This run uses the ASAP7 PDK with modified .lib files. The gates' delay, capacitance and power values were changed, so the results differ from those of the original ASAP7. The other PDK files (.lef, .gds, wire RC) are unchanged.

### src/rtl/cdb_arbiter_buffered_pkg.sv
// Shared types for the buffered common-data-bus arbiter.
package cdb_arbiter_buffered_pkg;

  localparam int CDB_TAG_W  = 5;
  localparam int CDB_DATA_W = 32;

  // Result broadcast on the CDB: producing ROB tag plus the computed value.
  typedef struct packed {
    logic [CDB_TAG_W-1:0]  tag;
    logic [CDB_DATA_W-1:0] value;
  } cdb_t;

  typedef enum logic {
    PRIO_FIXED = 1'b0,
    PRIO_RR    = 1'b1
  } prio_mode_e;

  // Position of the offset-th unit in a scan that starts at 'start' and wraps.
  function automatic int scan_index(input int start, input int offset, input int n);
    return (start + offset) % n;
  endfunction

endpackage

### src/rtl/cdb_arbiter_buffered_if.sv
// Execution-unit and CDB signal bundle between the units and the arbiter.
interface cdb_arbiter_buffered_if #(
  parameter int NUM_EXEC_UNITS = 4,
  parameter int NUM_CDB_PORTS  = 2
);
  import cdb_arbiter_buffered_pkg::*;

  logic [NUM_EXEC_UNITS-1:0] exec_valid;
  cdb_t                      exec_data [NUM_EXEC_UNITS];
  logic [NUM_EXEC_UNITS-1:0] exec_ready;
  logic [NUM_CDB_PORTS-1:0]  cdb_valid;
  cdb_t                      cdb_out [NUM_CDB_PORTS];

  // Execution units / CDB consumers side.
  modport master (
    output exec_valid, exec_data,
    input  exec_ready, cdb_valid, cdb_out
  );

  // Arbiter side.
  modport slave (
    input  exec_valid, exec_data,
    output exec_ready, cdb_valid, cdb_out
  );

endinterface

### src/rtl/cdb_arbiter_buffered_fifo.sv
// Per-unit holding FIFO; head is visible combinationally so it can be
// granted the cycle after it was written.
module cdb_fifo
  import cdb_arbiter_buffered_pkg::*;
#(
  parameter int DEPTH = 2
) (
  input  logic                         clk,
  input  logic                         rst_n,
  input  logic                         flush,
  input  logic                         push,
  input  cdb_t                         push_data,
  input  logic                         pop,
  output cdb_t                         head,
  output logic                         empty,
  output logic [$clog2(DEPTH+1)-1:0]   count
);
  localparam int PTR_W = (DEPTH > 1) ? $clog2(DEPTH) : 1;
  localparam int CNT_W = $clog2(DEPTH + 1);

  cdb_t             r_mem [DEPTH];
  logic [PTR_W-1:0] r_wr_ptr;
  logic [PTR_W-1:0] r_rd_ptr;
  logic [CNT_W-1:0] r_count;
  logic             w_do_push;
  logic             w_do_pop;

  // Pointers wrap at DEPTH, which need not be a power of two.
  function automatic logic [PTR_W-1:0] ptr_inc(input logic [PTR_W-1:0] p);
    return (int'(p) == DEPTH - 1) ? '0 : p + 1'b1;
  endfunction

  assign w_do_push = push && (r_count != CNT_W'(DEPTH)) && !flush;
  assign w_do_pop  = pop && (r_count != '0) && !flush;

  assign head  = r_mem[r_rd_ptr];
  assign empty = (r_count == '0);
  assign count = r_count;

  // Payload storage; contents are don't-care while the entry is not counted.
  always_ff @(posedge clk) begin
    if (w_do_push) begin
      r_mem[r_wr_ptr] <= push_data;
    end
  end

  // Pointer and occupancy bookkeeping; flush discards everything at once.
  always_ff @(posedge clk or negedge rst_n) begin
    if (!rst_n) begin
      r_wr_ptr <= '0;
      r_rd_ptr <= '0;
      r_count  <= '0;
    end else if (flush) begin
      r_wr_ptr <= '0;
      r_rd_ptr <= '0;
      r_count  <= '0;
    end else begin
      if (w_do_push) r_wr_ptr <= ptr_inc(r_wr_ptr);
      if (w_do_pop)  r_rd_ptr <= ptr_inc(r_rd_ptr);
      if (w_do_push && !w_do_pop)      r_count <= r_count + 1'b1;
      else if (w_do_pop && !w_do_push) r_count <= r_count - 1'b1;
    end
  end

endmodule

### src/rtl/cdb_arbiter_buffered.sv
// N-way CDB arbiter: buffers each unit's results and grants up to
// NUM_CDB_PORTS heads per cycle, starved units first.
module cdb_arbiter_buffered
  import cdb_arbiter_buffered_pkg::*;
#(
  parameter int         NUM_CDB_PORTS  = 2,
  parameter int         NUM_EXEC_UNITS = 4,
  parameter int         BUF_DEPTH      = 2,
  parameter int         STARVE_LIMIT   = 4,
  parameter prio_mode_e PRIO_MODE      = PRIO_FIXED
) (
  input  logic                  clk,
  input  logic                  rst_n,
  input  logic                  flush,
  cdb_arbiter_buffered_if.slave bus
);
  localparam int PTR_W = (NUM_EXEC_UNITS > 1) ? $clog2(NUM_EXEC_UNITS) : 1;
  localparam int CNT_W = $clog2(BUF_DEPTH + 1);
  localparam int AGE_W = $clog2(STARVE_LIMIT + 1);
  localparam logic [AGE_W-1:0] AGE_MAX  = AGE_W'(STARVE_LIMIT);
  localparam logic [CNT_W-1:0] CNT_FULL = CNT_W'(BUF_DEPTH);

  logic [PTR_W-1:0]          r_rr_ptr;
  logic [PTR_W-1:0]          w_rr_next;
  logic [PTR_W-1:0]          w_rr_last;
  logic                      w_rr_hit;
  logic [AGE_W-1:0]          r_age [NUM_EXEC_UNITS];
  cdb_t                      w_head [NUM_EXEC_UNITS];
  logic [CNT_W-1:0]          w_count [NUM_EXEC_UNITS];
  logic [NUM_EXEC_UNITS-1:0] w_empty;
  logic [NUM_EXEC_UNITS-1:0] w_ready;
  logic [NUM_EXEC_UNITS-1:0] w_push;
  logic [NUM_EXEC_UNITS-1:0] w_grant;
  logic [NUM_CDB_PORTS-1:0]  w_cdb_valid;
  cdb_t                      w_cdb_out [NUM_CDB_PORTS];

  for (genvar gi = 0; gi < NUM_EXEC_UNITS; gi++) begin : g_unit
    // Ready looks only at the registered count, so a full FIFO never
    // accepts even when it is popping in the same cycle.
    assign w_ready[gi] = (w_count[gi] < CNT_FULL) && !flush && rst_n;
    assign w_push[gi]  = bus.exec_valid[gi] && w_ready[gi];

    cdb_fifo #(.DEPTH(BUF_DEPTH)) u_fifo (
      .clk       (clk),
      .rst_n     (rst_n),
      .flush     (flush),
      .push      (w_push[gi]),
      .push_data (bus.exec_data[gi]),
      .pop       (w_grant[gi]),
      .head      (w_head[gi]),
      .empty     (w_empty[gi]),
      .count     (w_count[gi])
    );
  end

  // Grant selection: urgent units first in index order, then fill remaining
  // ports in scan order; each grant takes the next free CDB port.
  always_comb begin
    int n_granted;
    int pos;
    w_grant     = '0;
    w_rr_hit    = 1'b0;
    w_rr_last   = '0;
    w_cdb_valid = '0;
    for (int p = 0; p < NUM_CDB_PORTS; p++) w_cdb_out[p] = '0;
    n_granted = 0;
    pos       = 0;
    if (!flush) begin
      for (int i = 0; i < NUM_EXEC_UNITS; i++) begin
        if (!w_empty[i] && (r_age[i] == AGE_MAX) && (n_granted < NUM_CDB_PORTS)) begin
          w_grant[i] = 1'b1;
          for (int p = 0; p < NUM_CDB_PORTS; p++) begin
            if (p == n_granted) begin
              w_cdb_valid[p] = 1'b1;
              w_cdb_out[p]   = w_head[i];
            end
          end
          n_granted++;
        end
      end
      for (int k = 0; k < NUM_EXEC_UNITS; k++) begin
        pos = (PRIO_MODE == PRIO_RR) ? scan_index(int'(r_rr_ptr), k, NUM_EXEC_UNITS) : k;
        for (int i = 0; i < NUM_EXEC_UNITS; i++) begin
          if ((i == pos) && !w_empty[i] && !w_grant[i] && (n_granted < NUM_CDB_PORTS)) begin
            w_grant[i] = 1'b1;
            w_rr_hit   = 1'b1;
            w_rr_last  = PTR_W'(i);
            for (int p = 0; p < NUM_CDB_PORTS; p++) begin
              if (p == n_granted) begin
                w_cdb_valid[p] = 1'b1;
                w_cdb_out[p]   = w_head[i];
              end
            end
            n_granted++;
          end
        end
      end
    end
  end

  assign w_rr_next = (int'(w_rr_last) == NUM_EXEC_UNITS - 1) ? '0 : w_rr_last + 1'b1;

  // Round-robin pointer moves past the last unit granted by the scan.
  always_ff @(posedge clk or negedge rst_n) begin
    if (!rst_n) begin
      r_rr_ptr <= '0;
    end else if (flush) begin
      r_rr_ptr <= '0;
    end else if ((PRIO_MODE == PRIO_RR) && w_rr_hit) begin
      r_rr_ptr <= w_rr_next;
    end
  end

  // Starvation ages: count denied cycles while holding data, saturating.
  always_ff @(posedge clk or negedge rst_n) begin
    if (!rst_n) begin
      for (int i = 0; i < NUM_EXEC_UNITS; i++) r_age[i] <= '0;
    end else begin
      for (int i = 0; i < NUM_EXEC_UNITS; i++) begin
        if (flush || w_empty[i] || w_grant[i]) begin
          r_age[i] <= '0;
        end else if (r_age[i] != AGE_MAX) begin
          r_age[i] <= r_age[i] + 1'b1;
        end
      end
    end
  end

  assign bus.exec_ready = w_ready;
  assign bus.cdb_valid  = w_cdb_valid;
  assign bus.cdb_out    = w_cdb_out;

endmodule

### src/flat_wrapper.sv
// flat-port wrapper written by rule: the top's interface ports become plain ports
module cdb_arbiter_buffered_flat import cdb_arbiter_buffered_pkg::*;
#(
  parameter int         NUM_CDB_PORTS  = 2,
  parameter int         NUM_EXEC_UNITS = 4,
  parameter int         BUF_DEPTH      = 2,
  parameter int         STARVE_LIMIT   = 4,
  parameter prio_mode_e PRIO_MODE      = PRIO_FIXED
)
  (clk, rst_n, flush, bus_exec_valid, bus_exec_data, bus_exec_ready, bus_cdb_valid, bus_cdb_out);
  cdb_arbiter_buffered_if #(.NUM_EXEC_UNITS(NUM_EXEC_UNITS), .NUM_CDB_PORTS(NUM_CDB_PORTS)) bus_i ();
  input  logic clk;
  input  logic rst_n;
  input  logic flush;
  input wire logic [$bits(bus_i.exec_valid)-1:0] bus_exec_valid;
  input wire logic [$bits(bus_i.exec_data)-1:0] bus_exec_data;
  output wire logic [$bits(bus_i.exec_ready)-1:0] bus_exec_ready;
  output wire logic [$bits(bus_i.cdb_valid)-1:0] bus_cdb_valid;
  output wire logic [$bits(bus_i.cdb_out)-1:0] bus_cdb_out;
  assign bus_i.exec_valid = bus_exec_valid;
  assign bus_i.exec_data = {>>{bus_exec_data}};
  assign bus_exec_ready = bus_i.exec_ready;
  assign bus_cdb_valid = bus_i.cdb_valid;
  assign bus_cdb_out = {>>{bus_i.cdb_out}};
  cdb_arbiter_buffered #(.NUM_CDB_PORTS(NUM_CDB_PORTS), .NUM_EXEC_UNITS(NUM_EXEC_UNITS), .BUF_DEPTH(BUF_DEPTH), .STARVE_LIMIT(STARVE_LIMIT), .PRIO_MODE(PRIO_MODE)) u_core (.clk(clk), .rst_n(rst_n), .flush(flush), .bus(bus_i));
endmodule
### config.mk
export PLATFORM = asap7
export DESIGN_NAME = cdb_arbiter_buffered_flat
export DESIGN_NICKNAME = d
export VERILOG_FILES = /design/src/rtl/cdb_arbiter_buffered_pkg.sv /design/src/rtl/cdb_arbiter_buffered_if.sv /design/src/rtl/cdb_arbiter_buffered_fifo.sv /design/src/rtl/cdb_arbiter_buffered.sv /design/src/flat_wrapper.sv
export SDC_FILE = /design/constraint.sdc
export NUM_CORES = 1
export LEC_CHECK = 0
export ABC_AREA = 1
export BC_NLDM_LIB_FILES = /design/modified/asap7sc7p5t_AO_RVT_FF_nldm_211120.lib /design/modified/asap7sc7p5t_INVBUF_RVT_FF_nldm_220122.lib /design/modified/asap7sc7p5t_OA_RVT_FF_nldm_211120.lib /design/modified/asap7sc7p5t_SIMPLE_RVT_FF_nldm_211120.lib /design/modified/asap7sc7p5t_SEQ_RVT_FF_nldm_220123.lib
export BUFFER_PORTS_ARGS = -buffer_cell BUFx2_ASAP7_75t_R
export CAP_MARGIN = 40
export CORE_MARGIN = 1.2
export CORE_UTILIZATION = 60
export CORNER = BC
export CTS_CLUSTER_DIAMETER = 40
export DETAILED_ROUTE_END_ITERATION = 7
export PLACE_DENSITY = 0.82
export SKIP_CTS_REPAIR_TIMING = 1
export SLEW_MARGIN = 10
export SYNTH_ARGS = -nofsm -noshare
export SYNTH_HDL_FRONTEND = slang
export SYNTH_HIERARCHICAL = 1
export SYNTH_MINIMUM_KEEP_SIZE = 0
export SYNTH_SLANG_ARGS = --single-unit
### constraint.sdc
# times in ps, capacitances in fF
create_clock -name clk -period 940 [get_ports clk]
set_input_delay 188 -clock clk [delete_from_list [all_inputs] [get_ports clk]]
set_output_delay 188 -clock clk [all_outputs]
set_load 3 [all_outputs]
### asap7_excerpts/config.mk
# From asap7/config.mk (excerpt)
# A value set with ?= is a default, which the design's own settings replace.
export DONT_USE_CELLS          = *x1p*_ASAP7* *xp*_ASAP7*
export DONT_USE_CELLS          += SDF* ICG*
export IO_PLACER_H             ?= M4
export IO_PLACER_V             ?= M5
export MIN_ROUTING_LAYER       ?= M2
export MIN_CLK_ROUTING_LAYER   ?= M4
export MAX_ROUTING_LAYER       ?= M7
### asap7_excerpts/tech.lef
# From asap7/lef/asap7_tech_1x_201209.lef (excerpt)
LAYER M2
  TYPE ROUTING ;
  DIRECTION HORIZONTAL ;
  WIDTH 0.018 ;
  PITCH 0.045 0.036 ;
END M2
LAYER M3
  TYPE ROUTING ;
  DIRECTION VERTICAL ;
  PITCH 0.036 ;
  WIDTH 0.018 ;
END M3
LAYER M4
  TYPE ROUTING ;
  DIRECTION HORIZONTAL ;
  PITCH 0.048 ;
  WIDTH 0.024 ;
END M4
LAYER M5
  TYPE ROUTING ;
  DIRECTION VERTICAL ;
  PITCH 0.048 ;
  WIDTH 0.024 ;
END M5
LAYER M6
  TYPE ROUTING ;
  DIRECTION HORIZONTAL ;
  PITCH 0.064 ;
  WIDTH 0.032 ;
END M6
LAYER M7
  TYPE ROUTING ;
  DIRECTION VERTICAL ;
  PITCH 0.064 ;
  WIDTH 0.032 ;
  TYPE ROUTING ;
  DIRECTION VERTICAL ;
END M7
# From asap7/lef/asap7sc7p5t_28_R_1x_220121a.lef (excerpt)
SITE asap7sc7p5t
  CLASS CORE ;
  SIZE 0.054 BY 0.270 ;
END asap7sc7p5t
### asap7_excerpts/setRC.tcl
# From asap7/setRC.tcl (excerpt)
# kohm/um and fF/um, for estimates until the routed wires are extracted.
set_layer_rc -layer M2 -resistance 4.62311E-02 -capacitance 1.84542E-01
set_layer_rc -layer M3 -resistance 3.63251E-02 -capacitance 1.53955E-01
set_layer_rc -layer M4 -resistance 2.03083E-02 -capacitance 1.89434E-01
set_layer_rc -layer M5 -resistance 1.93005E-02 -capacitance 1.71593E-01
set_layer_rc -layer M6 -resistance 1.18619E-02 -capacitance 1.76146E-01
set_layer_rc -layer M7 -resistance 1.25311E-02 -capacitance 1.47030E-01
set_wire_rc -signal -resistance 3.23151E-02 -capacitance 1.73323E-01
set_wire_rc -clock -resistance 5.13971E-02 -capacitance 1.44549E-01
### asap7_excerpts/modified/cells.lib
/* modified .lib (not the original values) */
/* Excerpt of the modified library that the flow read. It holds, for a selection of cell families,
   the type with the most instances after synthesis of run 1. Some cells of the worst setup path
   after layout of run 1 are included. Some of that path's arcs have their delay table, with only
   the index points near the path's slews and loads. The other tables are samples, cut to their
   first index points. Units and nominal conditions, the same in each file, are given once.
   Everything else is left out. */
/* /design/modified/asap7sc7p5t_AO_RVT_FF_nldm_211120.lib (modified) */
library (asap7sc7p5t_AO_RVT_FF_nldm_211120) {
  delay_model : table_lookup;
  capacitive_load_unit (1,ff);
  leakage_power_unit : "1pW";
  time_unit : "1ps";
  voltage_unit : "1V";
  input_threshold_pct_fall : 50;
  input_threshold_pct_rise : 50;
  nom_voltage : 0.77;
  output_threshold_pct_fall : 50;
  output_threshold_pct_rise : 50;
  slew_lower_threshold_pct_fall : 10;
  slew_lower_threshold_pct_rise : 10;
  slew_upper_threshold_pct_fall : 90;
  slew_upper_threshold_pct_rise : 90;
  lu_table_template (delay_template_7x7_x1) {
    variable_1 : input_net_transition;
    variable_2 : total_output_net_capacitance;
  }
  cell (AO21x1_ASAP7_75t_R) {
    area : 0.08748;
    leakage_power () {
      value : 91.8569;
    }
    pin (Y) {
      direction : output;
      function : "(A1 * A2) + (B)";
      max_capacitance : 46.08;
      timing () {
        related_pin : "A1";
        timing_sense : positive_unate;
        timing_type : combinational;
        cell_rise (delay_template_7x7_x1) {
          index_1 ("5, 10, 20");
          index_2 ("0.72, 1.44");
          values ( \
            "22.273, 26.3818", \
            "23.8589, 27.9745", \
            "26.4846, 30.6755" \
          );
        }
      }
    }
    pin (A1) {
      direction : input;
      capacitance : 0.843211;
      rise_capacitance : 0.843211;
      fall_capacitance : 0.831772;
    }
    pin (A2) {
      direction : input;
      capacitance : 0.862475;
      rise_capacitance : 0.862475;
      fall_capacitance : 0.862241;
    }
    pin (B) {
      direction : input;
      capacitance : 0.86287;
      rise_capacitance : 0.852472;
      fall_capacitance : 0.86287;
    }
  }
}
/* /design/modified/asap7sc7p5t_INVBUF_RVT_FF_nldm_220122.lib (modified) */
library (asap7sc7p5t_INVBUF_RVT_FF_nldm_211120) {
  lu_table_template (delay_template_7x7_x1) {
    variable_1 : input_net_transition;
    variable_2 : total_output_net_capacitance;
  }
  cell (BUFx2_ASAP7_75t_R) {
    area : 0.0729;
    leakage_power () {
      value : 58.2757;
    }
    pin (Y) {
      direction : output;
      function : "A";
      max_capacitance : 92.16;
    }
    pin (A) {
      direction : input;
      capacitance : 0.577042;
      rise_capacitance : 0.577042;
      fall_capacitance : 0.576706;
    }
  }
  cell (BUFx3_ASAP7_75t_R) {
    area : 0.08748;
    pin (Y) {
      direction : output;
      function : "A";
      max_capacitance : 92.16;
      timing () {
        related_pin : "A";
        timing_sense : positive_unate;
        timing_type : combinational;
        cell_fall (delay_template_7x7_x1) {
          index_1 ("20, 40");
          index_2 ("5.76, 11.52, 23.04");
          values ( \
            "30.5222, 37.4521, 50.531", \
            "37.4812, 44.5474, 57.6884" \
          );
        }
      }
    }
    pin (A) {
      direction : input;
      capacitance : 0.693513;
      rise_capacitance : 0.693366;
      fall_capacitance : 0.693513;
    }
  }
  cell (INVx1_ASAP7_75t_R) {
    area : 0.04374;
    leakage_power () {
      value : 26.4191;
    }
    pin (Y) {
      direction : output;
      function : "!A";
      max_capacitance : 46.08;
      timing () {
        related_pin : "A";
        timing_sense : negative_unate;
        timing_type : combinational;
        cell_rise (delay_template_7x7_x1) {
          index_1 ("10, 20, 40, 80, 160");
          index_2 ("1.44, 2.88");
          values ( \
            "12.5445, 18.0011", \
            "16.5231, 22.9862", \
            "22.0023, 30.6602", \
            "29.73, 41.2712", \
            "40.4766, 55.8539" \
          );
        }
      }
    }
    pin (A) {
      direction : input;
      capacitance : 0.895668;
      rise_capacitance : 0.895618;
      fall_capacitance : 0.895668;
    }
  }
}
/* /design/modified/asap7sc7p5t_OA_RVT_FF_nldm_211120.lib (modified) */
library (asap7sc7p5t_OA_RVT_FF_nldm_211120) {
  lu_table_template (delay_template_7x7_x1) {
    variable_1 : input_net_transition;
    variable_2 : total_output_net_capacitance;
  }
  power_lut_template (power_template_7x7_x1) {
    variable_1 : input_transition_time;
    variable_2 : total_output_net_capacitance;
  }
  cell (OA21x2_ASAP7_75t_R) {
    area : 0.10206;
    leakage_power () {
      value : 134.968;
    }
    pin (Y) {
      direction : output;
      function : "(A1 * B) + (A2 * B)";
      max_capacitance : 92.16;
      internal_power () {
        related_pin : "B";
        when : "(!A1 * A2)";
        rise_power (power_template_7x7_x1) {
          index_1 ("5, 10, 20");
          index_2 ("1.44, 2.88");
          values ( \
            "0.289641, 0.303045", \
            "0.281771, 0.294285", \
            "0.275426, 0.284381" \
          );
        }
      }
    }
    pin (A1) {
      direction : input;
      capacitance : 0.612173;
      rise_capacitance : 0.604019;
      fall_capacitance : 0.612173;
    }
    pin (A2) {
      direction : input;
      capacitance : 0.642005;
      rise_capacitance : 0.642005;
      fall_capacitance : 0.641937;
    }
    pin (B) {
      direction : input;
      capacitance : 0.629958;
      rise_capacitance : 0.629958;
      fall_capacitance : 0.622959;
    }
  }
  cell (OAI21x1_ASAP7_75t_R) {
    area : 0.11664;
    pin (Y) {
      direction : output;
      function : "(!A1 * !A2) + (!B)";
      max_capacitance : 46.08;
      timing () {
        related_pin : "A2";
        timing_sense : negative_unate;
        timing_type : combinational;
        cell_rise (delay_template_7x7_x1) {
          index_1 ("10, 20, 40");
          index_2 ("5.76, 11.52");
          values ( \
            "25.6697, 42.9246", \
            "28.541, 45.7962", \
            "33.9769, 51.2809" \
          );
        }
      }
    }
    pin (A1) {
      direction : input;
      capacitance : 1.22682;
      rise_capacitance : 1.22682;
      fall_capacitance : 1.21267;
    }
    pin (A2) {
      direction : input;
      capacitance : 1.06813;
      rise_capacitance : 1.06683;
      fall_capacitance : 1.06813;
    }
    pin (B) {
      direction : input;
      capacitance : 1.3651;
      rise_capacitance : 1.36449;
      fall_capacitance : 1.3651;
    }
  }
}
/* /design/modified/asap7sc7p5t_SIMPLE_RVT_FF_nldm_211120.lib (modified) */
library (asap7sc7p5t_SIMPLE_RVT_FF_nldm_250407) {
  lu_table_template (delay_template_7x7) {
    variable_1 : input_net_transition;
    variable_2 : total_output_net_capacitance;
  }
  power_lut_template (power_template_7x7) {
    variable_1 : input_transition_time;
    variable_2 : total_output_net_capacitance;
  }
  cell (AND2x2_ASAP7_75t_R) {
    area : 0.08748;
    cell_leakage_power : 87.7339;
    leakage_power () {
      value : 87.7339;
    }
    pin (Y) {
      direction : output;
      function : "(A * B)";
      max_capacitance : 92.16;
      timing () {
        related_pin : "A";
        timing_sense : positive_unate;
        timing_type : combinational;
        cell_rise (delay_template_7x7) {
          index_1 ("5, 10");
          index_2 ("1.44, 2.88");
          values ( \
            "27.8536, 32.623", \
            "29.7128, 34.4776" \
          );
        }
      }
    }
    pin (A) {
      direction : input;
      capacitance : 0.684288;
      rise_capacitance : 0.684288;
      fall_capacitance : 0.670626;
    }
    pin (B) {
      direction : input;
      capacitance : 0.698183;
      rise_capacitance : 0.697128;
      fall_capacitance : 0.698183;
    }
  }
  cell (NAND2x1_ASAP7_75t_R) {
    area : 0.08748;
    cell_leakage_power : 51.8462;
    leakage_power () {
      value : 51.8462;
    }
    pin (Y) {
      direction : output;
      function : "(!A) + (!B)";
      max_capacitance : 46.08;
    }
    pin (A) {
      direction : input;
      capacitance : 1.18688;
      rise_capacitance : 1.18688;
      fall_capacitance : 1.14984;
    }
    pin (B) {
      direction : input;
      capacitance : 1.1886;
      rise_capacitance : 1.18683;
      fall_capacitance : 1.1886;
    }
  }
  cell (NAND2x2_ASAP7_75t_R) {
    area : 0.1458;
    pin (Y) {
      direction : output;
      function : "(!A) + (!B)";
      max_capacitance : 92.16;
      timing () {
        related_pin : "B";
        timing_sense : negative_unate;
        timing_type : combinational;
        cell_rise (delay_template_7x7) {
          index_1 ("20, 40");
          index_2 ("5.76, 11.52, 23.04, 46.08");
          values ( \
            "34.3135, 49.7031, 80.011, 140.169", \
            "45.2082, 63.2459, 93.7007, 153.975" \
          );
        }
      }
    }
    pin (A) {
      direction : input;
      capacitance : 2.309;
      rise_capacitance : 2.309;
      fall_capacitance : 2.23981;
    }
    pin (B) {
      direction : input;
      capacitance : 2.44394;
      rise_capacitance : 2.43975;
      fall_capacitance : 2.44394;
    }
  }
  cell (NOR2x1_ASAP7_75t_R) {
    area : 0.08748;
    cell_leakage_power : 42.6618;
    leakage_power () {
      value : 42.6618;
    }
    pin (Y) {
      direction : output;
      function : "(!A * !B)";
      max_capacitance : 46.08;
      internal_power () {
        related_pin : "B";
        rise_power (power_template_7x7) {
          index_1 ("5, 10");
          index_2 ("0.72, 1.44");
          values ( \
            "0.775093, 0.793006", \
            "0.755178, 0.770033" \
          );
        }
      }
    }
    pin (A) {
      direction : input;
      capacitance : 1.57969;
      rise_capacitance : 1.52649;
      fall_capacitance : 1.57969;
    }
    pin (B) {
      direction : input;
      capacitance : 1.60108;
      rise_capacitance : 1.60108;
      fall_capacitance : 1.59823;
    }
  }
  cell (NOR2x2_ASAP7_75t_R) {
    area : 0.1458;
    pin (Y) {
      direction : output;
      function : "(!A * !B)";
      max_capacitance : 92.16;
      timing () {
        related_pin : "B";
        timing_sense : negative_unate;
        timing_type : combinational;
        cell_fall (delay_template_7x7) {
          index_1 ("5, 10, 20, 40");
          index_2 ("1.44, 2.88");
          values ( \
            "6.63099, 8.71005", \
            "8.14398, 10.381", \
            "10.0965, 13.0549", \
            "12.709, 16.5546" \
          );
        }
      }
    }
    pin (A) {
      direction : input;
      capacitance : 3.05705;
      rise_capacitance : 2.95623;
      fall_capacitance : 3.05705;
    }
    pin (B) {
      direction : input;
      capacitance : 3.22854;
      rise_capacitance : 3.22854;
      fall_capacitance : 3.22242;
    }
  }
  cell (OR2x2_ASAP7_75t_R) {
    area : 0.08748;
    cell_leakage_power : 95.0511;
    leakage_power () {
      value : 95.0511;
    }
    pin (Y) {
      direction : output;
      function : "(A) + (B)";
      max_capacitance : 92.16;
      timing () {
        related_pin : "A";
        timing_sense : positive_unate;
        timing_type : combinational;
        cell_rise (delay_template_7x7) {
          index_1 ("5, 10, 20");
          index_2 ("1.44, 2.88, 5.76");
          values ( \
            "28.4246, 33.1116, 41.3743", \
            "31.5304, 36.2053, 44.4833", \
            "37.3839, 42.0587, 50.3148" \
          );
        }
      }
    }
    pin (A) {
      direction : input;
      capacitance : 0.568378;
      rise_capacitance : 0.555896;
      fall_capacitance : 0.568378;
    }
    pin (B) {
      direction : input;
      capacitance : 0.566322;
      rise_capacitance : 0.566322;
      fall_capacitance : 0.565756;
    }
  }
  cell (TIEHIx1_ASAP7_75t_R) {
    area : 0.04374;
    cell_leakage_power : 0.864846;
    leakage_power () {
      value : 0.864846;
    }
    pin (H) {
      direction : output;
      function : "1";
    }
  }
  cell (XNOR2x2_ASAP7_75t_R) {
    area : 0.16038;
    cell_leakage_power : 128.123;
    leakage_power () {
      value : 128.123;
    }
    pin (Y) {
      direction : output;
      function : "(A * B) + (!A * !B)";
      max_capacitance : 92.16;
      timing () {
        related_pin : "A";
        timing_sense : non_unate;
        timing_type : combinational;
        cell_rise (delay_template_7x7) {
          index_1 ("5, 10, 20");
          index_2 ("1.44, 2.88");
          values ( \
            "41.0559, 45.5453", \
            "43.3436, 47.8437", \
            "47.3475, 51.8419" \
          );
        }
      }
    }
    pin (A) {
      direction : input;
      capacitance : 1.23375;
      rise_capacitance : 1.22645;
      fall_capacitance : 1.23375;
    }
    pin (B) {
      direction : input;
      capacitance : 1.15635;
      rise_capacitance : 1.15635;
      fall_capacitance : 1.04677;
    }
  }
}
/* /design/modified/asap7sc7p5t_SEQ_RVT_FF_nldm_220123.lib (modified) */
library (asap7sc7p5t_SEQ_RVT_FF_nldm_220123) {
  lu_table_template (delay_template_7x7) {
    variable_1 : input_net_transition;
    variable_2 : total_output_net_capacitance;
  }
  power_lut_template (passive_power_template_7x1) {
    variable_1 : input_transition_time;
  }
  cell (DFFASRHQNx1_ASAP7_75t_R) {
    area : 0.37908;
    pin (QN) {
      direction : output;
      function : "IQN";
      max_capacitance : 46.08;
      timing () {
        related_pin : "CLK";
        timing_sense : non_unate;
        timing_type : rising_edge;
        cell_fall (delay_template_7x7) {
          index_1 ("20, 40");
          index_2 ("2.88, 5.76, 11.52");
          values ( \
            "71.0277, 84.4147, 106.005", \
            "76.779, 90.1768, 111.78" \
          );
        }
      }
    }
    pin (CLK) {
      direction : input;
      capacitance : 0.523278;
      rise_capacitance : 0.523278;
      fall_capacitance : 0.523076;
    }
    pin (D) {
      direction : input;
      capacitance : 0.648366;
      rise_capacitance : 0.648366;
      fall_capacitance : 0.645331;
    }
    pin (RESETN) {
      direction : input;
      capacitance : 0.835025;
      rise_capacitance : 0.835025;
      fall_capacitance : 0.832315;
    }
    pin (SETN) {
      direction : input;
      capacitance : 1.21104;
      rise_capacitance : 1.20859;
      fall_capacitance : 1.21104;
    }
    ff (IQN,IQNN) {
      clear : "!SETN";
      clocked_on : "CLK";
      next_state : "!D";
      preset : "!RESETN";
    }
  }
  cell (DFFHQNx1_ASAP7_75t_R) {
    area : 0.2916;
    leakage_power () {
      value : 96.4467;
    }
    pin (QN) {
      direction : output;
      function : "IQN";
      max_capacitance : 46.08;
    }
    pin (CLK) {
      direction : input;
      capacitance : 0.54289;
      rise_capacitance : 0.538147;
      fall_capacitance : 0.54289;
      internal_power () {
        when : "(!D * !QN)";
        fall_power (passive_power_template_7x1) {
          index_1 ("5, 10, 20");
          values ( \
            "0.912422, 0.905057, 0.898503" \
          );
        }
      }
    }
    pin (D) {
      direction : input;
      capacitance : 0.646204;
      rise_capacitance : 0.646204;
      fall_capacitance : 0.644026;
    }
    ff (IQN,IQNN) {
      clocked_on : "CLK";
      next_state : "!D";
    }
  }
}
The following results are with the modified .lib, not the original.
* Use of the excerpt's cells after synthesis of run 1 *
instances and area
  library cell      number  total area (um2)
  INVx1             464     20.295
  NOR2x1            432     37.791
  NAND2x1           348     30.443
  OA21x2            342     34.905
  DFFHQNx1          296     86.314
  OAI21x1           234     27.294
  AO21x1            217     18.983
  BUFx2             84      6.124
  AND2x2            38      3.324
  BUFx3             35      3.062
  DFFASRHQNx1       28      10.614
  NOR2x2            11      1.604
  XNOR2x2           5       0.802
  TIEHIx1           5       0.219
  NAND2x2           4       0.583
  OR2x2             2       0.175
  other types (17)  234     28.344
  all cells         2,779   310.875

* Worst setup path after layout of run 1, arc by arc *
Loads are pin plus wire capacitance. Wire resistance can move a delay away from a plain table lookup.

launch
  path type = reg-to-output
  launch clock arrival = 103.6 ps

arc by arc
  library cell  timing arc  edge in and out  wire delay to the input (ps)  input slew (ps)  load (fF)  arc delay (ps)
  DFFASRHQNx1   CLK -> QN   rise -> fall     0.0                           21.7             4.03       76.8
  INVx1         A -> Y      fall -> rise     0.1                           46.7             2.61       30.7
  NOR2x1        B -> Y      rise -> fall     0.1                           38.2             4.43       26.9
  NOR2x1        B -> Y      fall -> rise     0.7                           35.9             4.40       27.6
  INVx2         A -> Y      rise -> fall     0.4                           39.9             3.26       19.0
  OAI22x1       B1 -> Y     fall -> rise     0.2                           24.4             4.91       28.5
  BUFx3         A -> Y      rise -> rise     0.7                           57.7             2.85       33.2
  INVx3         A -> Y      rise -> fall     0.4                           15.2             2.80       10.2
  OAI21x1       A2 -> Y     fall -> rise     0.4                           12.5             9.52       36.8
  INVx2         A -> Y      rise -> fall     1.8                           76.3             2.42       20.0
  OAI21x1       B -> Y      fall -> rise     0.2                           28.2             1.57       12.7
  BUFx3         A -> Y      rise -> rise     0.1                           28.5             4.00       28.9
  NOR2x2        B -> Y      rise -> fall     0.4                           17.2             2.68       11.9
  BUFx3         A -> Y      fall -> fall     0.1                           22.3             8.37       34.0
  NAND2x2       B -> Y      fall -> rise     0.5                           26.3             19.92      72.7
  OA211x2       A1 -> Y     rise -> rise     9.3                           149.6            1.49       47.8
  OAI21x1       B -> Y      rise -> fall     0.1                           15.8             0.96       11.2
  INVx1         A -> Y      fall -> rise     0.0                           18.3             1.80       17.3
  OAI21x1       B -> Y      rise -> fall     0.3                           22.2             2.01       15.9
  INVx2         A -> Y      fall -> rise     0.2                           22.8             1.67       13.0
  NOR2x1        B -> Y      rise -> fall     0.1                           15.5             0.63       8.7
  BUFx2         A -> Y      fall -> fall     0.0                           41.6             3.21       37.3

at the end point
  arrival time = 741.5 ps
  data required time = 752.0 ps
  path slack = 10.5 ps

The following results are with the modified .lib, not the original.
==> results.json, run 1 <==
{
  "clock_path_buffers": 3,
  "routed-wl-m3_um": 3730,
  "gp_congestion": 0.616,
  "seq_area_frac_synth_pct": 31.2,
  "n_antenna_cell": 0,
  "dp_slack_ps": 32.2,
  "drv_slew": 0,
  "die-height_um": 25.2,
  "cp_top_family": "buffers and inverters",
  "mostFrequentLayoutCell": "INVx1",
  "cts_tree": "built",
  "cp_slowest_stage_delay_ps": 77,
  "routed_wl_um": 7770,
  "setup_viol": 0,
  "core_area_um2": 508,
  "first_pass_iters": 4,
  "critical_path.cell_chain": "INVx1 -> NOR2x1 -> NOR2x1 -> INVx2 -> OAI22x1 -> BUFx3 -> INVx3 -> OAI21x1 -> INVx2 -> OAI21x1 -> BUFx3 -> NOR2x2 -> BUFx3 -> NAND2x2 -> OA211x2 -> OAI21x1 -> INVx1 -> OAI21x1 -> INVx2 -> NOR2x1 -> BUFx2",
  "synthesis.area_um2": 311,
  "track_usage_pct": 13.9,
  "clk_pin_slew_ps": 22,
  "finalNonFillerCells": 3177,
  "clock.fmax_ghz": 1.08,
  "period_needed_ps": 929,
  "wl_per_cell_um": 2.45,
  "start_util_pct": 61.2,
  "drc": 0,
  "path_buf_inv": 10,
  "cts_made_buffers": 19,
  "grt_pass1_wl_um": 11300,
  "clock-sinks": 324,
  "synth_seq_cells": 324,
  "ios": 235,
  "grt_max_degree": 57,
  "max_slew.worst_pin.slew_ps": 261,
  "relSlewSlack_pct": 18.6,
  "yosysUniqueCellTypes": 33,
  "hold_slack_ps": 70.3,
  "max_cap_violations": 0,
  "first_global_vias": 20900,
  "area_growth_pct": 8.10,
  "cp.required_ps": 752,
  "drive_gt1_share_pct": 30.2,
  "avgViaCountPerCell": 7.38,
  "hold_class": "register to register",
  "mostFrequentLayoutCells": "INVx1, NOR2x1, NAND2x1, OA21x2, DFFHQNx1",
  "overflow": 0,
  "drt_iter0_markers": 463,
  "fin_setup_tns_ps": 0,
  "arrival_ps": 742,
  "m4WireLength_um": 1020,
  "portBuffers": 234,
  "hold_viol": 0,
  "critPathKind": "register to output port",
  "finClkSkew_ps": 9.32,
  "leakage_nw": 182,
  "powerDensity_nw_per_um2": 13400,
  "fin_nets": 3153,
  "htree_num_levels": 1,
  "die_area_um2": 633,
  "die_w_um": 25.2,
  "max-vdd-ir-drop_mv": 5.42,
  "fin_ws_ps": 10.5,
  "insertion_delay_ps": 105,
  "worstPathMaxFanout": 19,
  "place_inst": 3087,
  "cts-root-buf": "BUFx8",
  "period_share_pct": 98.9,
  "wl_m2_um": 2630,
  "yosys_warnings": 37,
  "crit_slowest_cell": "DFFASRHQNx1",
  "place_hpwl_um": 5690,
  "startpoint_type": "register",
  "syn_avg_cell_area_um2": 0.112,
  "num_vias": 23500,
  "ant_nets": 0,
  "fill_cells": 2731,
  "endpoint_kind": "output port",
  "fp-row-count": 83,
  "synth_cells": 2779,
  "finalPower_mw": 4.51,
  "outcome": "finished, final reports clean",
  "crit_top_cell": "OAI21x1"
}
path summary, 6_finish.rpt:
check | from | end | slack (ps) | cells past startpoint
setup / recovery | u_core/g_unit[1].u_fifo/count[1] | bus_cdb_out[25] | 11 | 21
hold / removal | u_core/g_unit[2].u_fifo/count[0] | u_core/g_unit[2].u_fifo/count[0] | 70 | 1
setup reg to reg | u_core/g_unit[1].u_fifo/count[1] | u_core/g_unit[3].u_fifo/count[1] | 261 | 25
hold reg to reg | u_core/g_unit[2].u_fifo/count[0] | u_core/g_unit[2].u_fifo/count[0] | 70 | 1
max in group asynchronous | rst_n | u_core/r_age[9] | 795 | 2
min in group asynchronous | rst_n | u_core/g_unit[3].u_fifo/r_rd_ptr | 110 | 2
report_power, final:
group	switching, mW	internal [mW]	total [mW]
clock	0.200	0.375	0.576
combinational	1.43	1.28	2.70
sequential	0.183	1.05	1.24
cells in the mapped netlist (all sizes together):
master / n / area, um^2
OR4: 1 / 0.102
OAI21: 234 / 27.3
NOR2: 443 / 39.4
OR2: 2 / 0.175
AO21: 217 / 19.0
BUF: 170 / 19.4
DFFHQN: 296 / 86.3
NAND2: 352 / 31.0
NOR3: 9 / 1.44
DFFASRHQN: 28 / 10.6
OA21: 342 / 34.9
OAI22: 10 / 1.46
OA22: 2 / 0.292
AND5: 1 / 0.117
TIEHI: 5 / 0.219
AND4: 1 / 0.102
AND3: 11 / 0.962
XOR2: 3 / 0.481
AOI21: 40 / 4.67
XNOR2: 5 / 0.802
AND2: 38 / 3.32
OA211: 37 / 4.32
INV: 532 / 24.4
area by class of cell:
class                   count  area [um^2]  area share (%)
multi-input cells        1749          171            50.8
repair inverters            1       0.0583          0.0174
well taps                 166         4.84            1.44
clock inverters             8        0.802           0.239
inverters                 532         24.7            7.35
tie cells                  28         1.22           0.364
flip-flops and latches    324         96.9            28.8
clock buffers              26         6.74            2.00
repair buffers            343         30.2            8.98
state kept, by name (all words and copies together) (netlist names):
| name | count |
|---|---|
| u_core/g_unit.u_fifo/r_mem | 296 |
| u_core/r_age | 12 |
| u_core/g_unit.u_fifo/count | 8 |
| u_core/g_unit.u_fifo/r_rd_ptr | 4 |
| u_core/g_unit.u_fifo/r_wr_ptr | 4 |
metal layers:
layer / vias to the layer above / part of all wire, % / track usage [%]
M1: 9010 / - / -
M2: 12300 / 34 / 31.6
M3: 1798 / 48 / 28.5
M4: 292 / 13 / 3.64
M5: 14 / 4.8 / 4.07
M6: 2 / 0.17 / 0
M7: - / 0.013 / 0
cell families after synthesis:
logic type      Yosys count  synth area share, %
compound gates          882                 29.6
buf+inv                 702                 14.1
xor+xnor                  8                0.413
flops                   324                 31.2
simple gates            858                 24.7
other cells               5               0.0703
per-stage QoR:
stage	util [%]	instance area, um^2
after floorplan	-	312
after global placement	62.9	320
after detailed placement	63.4	322
after CTS	64.9	330
after global routing	66.1	336
final	66.1	336
Power figures use the tool's default switching activity.
==> inputs of run 2 (changes only) <==
--- a/config.mk
+++ b/config.mk
@@ -14,11 +14,9 @@
 export CORNER = BC
 export CTS_CLUSTER_DIAMETER = 40
 export DETAILED_ROUTE_END_ITERATION = 7
-export PLACE_DENSITY = 0.82
+export PLACE_DENSITY = 0.83
 export SKIP_CTS_REPAIR_TIMING = 1
 export SLEW_MARGIN = 10
 export SYNTH_ARGS = -nofsm -noshare
 export SYNTH_HDL_FRONTEND = slang
-export SYNTH_HIERARCHICAL = 1
-export SYNTH_MINIMUM_KEEP_SIZE = 0
 export SYNTH_SLANG_ARGS = --single-unit
==> constraint.sdc (replaced) <==
# times in ps, capacitances in fF
create_clock -name clk -period 1051 [get_ports clk]
set_input_delay 210.2 -clock clk [delete_from_list [all_inputs] [get_ports clk]]
set_output_delay 210.2 -clock clk [all_outputs]
set_load 3 [all_outputs]
The following results are with the modified .lib, not the original.
==> run 2 against run 1 <==
  * Non-clock buffer count down 58
  * Sequential power is 4% lower
  * Worst setup slack better by 31 ps
  * Critical endpoint is now bus_cdb_out[50]
  * Largest power group unchanged
==> results.json, run 2 <==
{
  "max-vdd-ir-drop_mv": 7.00,
  "cts-root-buf": "BUFx8",
  "period_needed_ps": 1009,
  "largest_reg_flops": 296,
  "clk_pin_slew_ps": 22,
  "fp-row-count": 80,
  "rrSetupSlack_ps": 424,
  "min_to": "u_core.g_unit[3].u_fifo.count[0]",
  "relSlewSlack_pct": 19.7,
  "intPower_mw": 2.35,
  "place_area_um2": 304,
  "grt_pass1_wl_um": 10900,
  "synth_seq_cells": 324,
  "avgViaCountPerCell": 7.79,
  "area_growth_pct": 8.90,
  "yosys_warnings": 1,
  "powerDensity_nw_per_um2": 12100,
  "rr_endpoint": "u_core.r_age[1]",
  "mostFrequentLayoutCells": "AO21x1, INVx1, DFFHQNx1, NAND2x1, NOR2x1",
  "die_area_um2": 589,
  "finalNonFillerCells": 2836,
  "fin_setup_tns_ps": 0,
  "arrival_ps": 799,
  "start_util_pct": 60.9,
  "htree_num_levels": 1,
  "m4WireLength_um": 1100,
  "overflow": 0,
  "die-height_um": 24.3,
  "place_hpwl_um": 5450,
  "share_comb_of_total_power_pct": 54.5,
  "worstPathMaxFanout": 37,
  "gp_congestion": 0.616,
  "outcome": "finished, final reports clean",
  "wl_m2_um": 2440,
  "ant_nets": 0,
  "synth_commonest_cells": "AO21x1, INVx1, DFFHQNx1, NAND2x1, NOR2x1",
  "worstReg2RegStart": "u_core.g_unit[2].u_fifo.count[1]",
  "hold_viol": 0,
  "cts_tree": "built",
  "n_antenna_cell": 0,
  "r2r_cells": 13,
  "endpoint_kind": "output port",
  "track_usage_pct": 14.5,
  "synth.largest_area_cell": "DFFHQNx1",
  "clock.fmax_ghz": 0.991,
  "grt_max_degree": 58,
  "startpoint_type": "register",
  "swShare_pct": 37.8,
  "critical_path.cell_chain": "INVx2 -> NOR2x1 -> NOR3x2 -> NOR3x1 -> NAND2x2 -> OAI21x1 -> XNOR2x2 -> OAI21x1 -> NOR2x2 -> AND2x2 -> INVx3 -> OAI21x1 -> OAI21x1 -> INVx1 -> BUFx2",
  "clkPwrFrac_pct": 14.0,
  "seq_area_frac_synth_pct": 33.8,
  "num_vias": 22100,
  "fin_area_um2": 312,
  "first_global_vias": 19900,
  "die_w_um": 24.3,
  "drt_iter0_markers": 581,
  "min_from": "u_core.g_unit[3].u_fifo.count[0]",
  "drc": 0,
  "core_area_um2": 471,
  "drive_gt1_share_pct": 29.6,
  "max_slew.worst_pin.slew_ps": 257,
  "top_register": "u_core.g_unit.u_fifo.r_mem",
  "finClkSkew_ps": 10.6,
  "clock_path_buffers": 3,
  "p_switching_mw": 1.43,
  "routed_wl_um": 7340,
  "ys.flop_type": "DFFHQNx1",
  "whs_path_depth": 1,
  "critPathKind": "register to output port",
  "yosysMostFrequentCell": "AO21x1",
  "synthesis.area_um2": 287,
  "clock-sinks": 324,
  "fill_cells": 2439,
  "finalPower_mw": 3.78,
  "routed-wl-m3_um": 3430,
  "crit_top_cell": "OAI21x1",
  "ios": 235,
  "synth_cells": 2493,
  "yosysUniqueCellTypes": 34,
  "period_share_pct": 96.0,
  "p_seq_share_pct": 31.5,
  "crit_slowest_cell": "DFFASRHQNx1",
  "setup_viol": 0,
  "leakage_nw": 166,
  "drv_slew": 0,
  "hold_class": "register to register",
  "insertion_delay_ps": 105,
  "mostFrequentLayoutCell": "AO21x1",
  "cts_made_buffers": 18,
  "portBuffers": 234,
  "setup.worst_path.start": "u_core.g_unit[2].u_fifo.count[1]",
  "synthArstFlopShare_pct": 8.64,
  "place_inst": 2798,
  "cp_slowest_stage_delay_ps": 83,
  "synth_top_area_share_pct": 30.1,
  "fin_nets": 2820,
  "rsz0062_at_grt": "no",
  "wl_per_cell_um": 2.59,
  "synth.area.top_cells": "DFFHQNx1, AO21x1, NAND2x1, NOR2x1, OA21x2",
  "first_pass_iters": 5,
  "syn_avg_cell_area_um2": 0.115,
  "cp.required_ps": 841,
  "max_cap_violations": 0
}
[run 2: cell count changes in the layout (fill, tap and decap cells not counted), sizes merged, moves of 18 or more]
cell    change
AO21      +145
OA21      -136
AOI21      -37
INV       -174
AND3       +58
OAI21      -77
NAND2      -50
AOI22      +18
NOR2      -178
BUF        -58
AND2      +113
AOI221     +22
[run 2: routing by layer]
layer	global-route usage (%)	vias to the layer above	share of wire (%)
M5	4.21	4	4.8
M4	4.49	238	15
M6	0.0104	4	0
M1	-	8319	-
M2	33.4	11700	33
M3	28.5	1805	47
M7	0.200	-	0.23
[run 2: worst max path at each step]
stage | endpoint | slack, ps | cells past startpoint
3_5_place_dp | bus_cdb_out[8] | 112 | 15
5_1_grt | bus_cdb_out[50] | 31 | 15
2_1_floorplan | bus_cdb_out[47] | 312 | 14
3_3_place_gp | bus_cdb_out[4] | 132 | 15
4_1_cts | bus_cdb_out[8] | -0.4 | 15
6_report | bus_cdb_out[50] | 42 | 15
[run 2: logic make-up (layout without fill, tap and decap cells)]
group	after synthesis	in the layout	share of synthesized area, %
fa+ha+maj	1	1	0.0457
buf+inv	522	677	10.0
simple gates	807	808	25.6
compound gates	828	828	30.0
other cells	1	28	0.0152
flops	324	324	33.8
xor+xnor	10	10	0.559
[run 2: layout make-up]
| cell class | count | area (um^2) | share of cell area (%) |
|---|---|---|---|
| tie | 28 | 1.22 | 0.392 |
| clock inverter | 5 | 0.306 | 0.0980 |
| tap | 160 | 4.67 | 1.49 |
| multi-input combinational | 1647 | 162 | 51.8 |
| sequential | 324 | 96.9 | 31.0 |
| clock buffer | 26 | 7.19 | 2.30 |
| timing repair buffer | 285 | 24.1 | 7.71 |
| inverter | 361 | 16.2 | 5.17 |
[run 2: power by group through the flow]
stage | Clock [mW] | Sequential (mW) | Combinational [mW]
final | 0.531 | 1.19 | 2.06
after global routing | 0.543 | 1.20 | 2.11
after CTS | 0.531 | 1.20 | 2.03
after detailed placement | 0 | 1.22 | 2.02
after global placement | 0 | 1.22 | 1.99
after floorplan | 0 | 1.20 | 1.69
[run 2: critical path: cells and delay by family, from the launching register on]
family	cells	cell delay, ps
simple gates	6	293
flops	1	83
buf+inv	4	145
xor+xnor	1	57
compound gates	4	95
[run 2: stage by stage]
| step | utilization, % | setup WS [ps] | hold slack [ps] |
|---|---|---|---|
| 2_1_floorplan | - | 312 | 60.6 |
| 5_1_grt | 66.3 | 31.0 | 65.2 |
| 3_5_place_dp | 64.5 | 112 | 63.8 |
| 4_1_cts | 66.1 | -0.353 | 64.0 |
| 6_report | 66.3 | 41.6 | 64.5 |
| 3_3_place_gp | 64.0 | 132 | 61.9 |
==> inputs of run 3 (changes only) <==
--- a/config.mk
+++ b/config.mk
@@ -14,9 +14,11 @@
 export CORNER = BC
 export CTS_CLUSTER_DIAMETER = 40
 export DETAILED_ROUTE_END_ITERATION = 7
-export PLACE_DENSITY = 0.83
+export PLACE_DENSITY = 0.82
 export SKIP_CTS_REPAIR_TIMING = 1
 export SLEW_MARGIN = 10
 export SYNTH_ARGS = -nofsm -noshare
 export SYNTH_HDL_FRONTEND = slang
+export SYNTH_HIERARCHICAL = 1
+export SYNTH_MINIMUM_KEEP_SIZE = 0
 export SYNTH_SLANG_ARGS = --single-unit
The following results are with the modified .lib, not the original.
==> run 3 against run 2 <==
  * Final cell count up 10%
  * Total power grew 5.9%
  * Critical endpoint is now bus_cdb_out[1]
  * Critical path depth up 3
  * Highest routed layer is now M5
==> results.json, run 3 (synthesis gave the netlist of run 1 again) <==
{
  "fin_ws_ps": 19.5,
  "cp.required_ps": 841,
  "drt_iter0_markers": 537,
  "portBuffers": 234,
  "drive_gt1_share_pct": 28.8,
  "rsz0062_at_grt": "no",
  "fill_cells": 2729,
  "clk_pin_slew_ps": 21,
  "max_cap_violations": 0,
  "routed-wl-m3_um": 3600,
  "m4WireLength_um": 1050,
  "hold_viol": 0,
  "period_needed_ps": 1032,
  "track_usage_pct": 13.7,
  "drv_slew": 0,
  "place_hpwl_um": 5630,
  "cts_tree": "built",
  "multiInputGateArea_um2": 170,
  "whs_path_depth": 1,
  "leakage_nw": 178,
  "finClkSkew_ps": 12.9,
  "fin_nets": 3105,
  "n_antenna_cell": 0,
  "relSlewSlack_pct": 20.0,
  "max-vdd-ir-drop_mv": 4.51,
  "mostFrequentLayoutCells": "INVx1, NOR2x1, NAND2x1, OA21x2, DFFHQNx1",
  "hold_class": "register to register",
  "start_util_pct": 61.2,
  "ant_nets": 0,
  "core_area_um2": 508,
  "die_area_um2": 633,
  "startpoint_type": "register",
  "max_slew.worst_pin.slew_ps": 256,
  "insertion_delay_ps": 105,
  "avgViaCountPerCell": 7.34,
  "dp_slack_ps": 79.9,
  "wl_per_cell_um": 2.39,
  "register_area_um2": 96.9,
  "rrSetupSlack_ps": 365,
  "clock-sinks": 324,
  "r2r_cells": 22,
  "drc": 0,
  "die-height_um": 25.2,
  "num_vias": 22900,
  "critPathKind": "register to output port",
  "gp_congestion": 0.606,
  "place_inst": 3075,
  "clock.fmax_ghz": 0.969,
  "grt_max_degree": 77,
  "wl_m2_um": 2540,
  "ios": 235,
  "worstPathMaxFanout": 31,
  "htree_num_levels": 1,
  "arrival_ps": 821,
  "period_share_pct": 98.1,
  "fin_setup_tns_ps": 0,
  "die_w_um": 25.2,
  "first_pass_iters": 6,
  "first_global_vias": 20900,
  "powerDensity_nw_per_um2": 12100,
  "overflow": 0,
  "outcome": "finished, final reports clean",
  "fp-row-count": 83,
  "area_growth_pct": 6.75,
  "cts-root-buf": "BUFx8",
  "largest_reg_flops": 296,
  "setup_viol": 0,
  "mostFrequentLayoutCell": "INVx1",
  "clock_path_buffers": 3,
  "cts_made_buffers": 18,
  "grt_pass1_wl_um": 11200,
  "endpoint_kind": "output port",
  "finalNonFillerCells": 3127,
  "top_register": "u_core/g_unit.u_fifo/r_mem",
  "routed_wl_um": 7480
}
==> run 3: power by group <==
group / total (mW) / switching, mW / leakage [nW] / internal [mW]
clock: 0.561 / 0.175 / 5.30 / 0.386
combinational: 2.34 / 1.25 / 145 / 1.08
sequential: 1.10 / 0.158 / 27.4 / 0.942
total: 4.00 / 1.59 / 178 / 2.41
==> run 3: worst max-delay path: stages, from the launching register on <==
cell and delay, ps:
DFFASRHQNx1 87, INVx1 34, NOR2x1 42, NOR2x1 26
INVx2 17, NOR2x1 44, NAND2x2 81, NAND2x2 67
BUFx6f 61, NOR2x1 34, AO21x1 48, NOR2x1 10
OA211x2 27, OAI21x1 12, INVx1 18, OAI21x1 13
INVx1 19, NOR2x1 10, BUFx2 29
==> run 3: metal layers <==
metal | track usage (%) | part of all wire, %
M2 | 30.6 | 34
M3 | 28.2 | 48
M4 | 4.01 | 14
M5 | 3.57 | 4.0
M7 | 0 | 0
M6 | 0 | 0
==> run 3: worst paths after layout <==
check | from | end
worst max-delay path | u_core/g_unit[0].u_fifo/count[1] | bus_cdb_out[1]
min in group asynchronous | rst_n | u_core/g_unit[3].u_fifo/count[0]
max in group asynchronous | rst_n | u_core/r_age[7]
worst min-delay path | u_core/g_unit[0].u_fifo/count[0] | u_core/g_unit[0].u_fifo/count[0]
worst max register to register | u_core/g_unit[0].u_fifo/count[1] | u_core/g_unit[3].u_fifo/count[1]
worst min register to register | u_core/g_unit[0].u_fifo/count[0] | u_core/g_unit[0].u_fifo/count[0]
==> run 3: per-stage QoR <==
stage          util (%)  total power, mW  hold WS [ps]  area [um^2]
3_5_place_dp       63.3             3.40          69.1          322
5_1_grt            65.3             4.10          70.4          332
6_report           65.3             4.00          69.5          332
4_1_cts            64.9             3.95          69.4          330
2_1_floorplan         -             3.05          66.8          312
3_3_place_gp       62.6             3.38          68.1          318
==> run 3: cell type report <==
type                    count  share of cell area (%)
well taps                 166                    1.46
tie cells                  28                   0.369
repair buffers            297                    7.81
clock buffers              26                    2.30
multi-input cells        1749                    51.3
clock inverters             5                   0.105
flip-flops and latches    324                    29.2
inverters                 532                    7.43
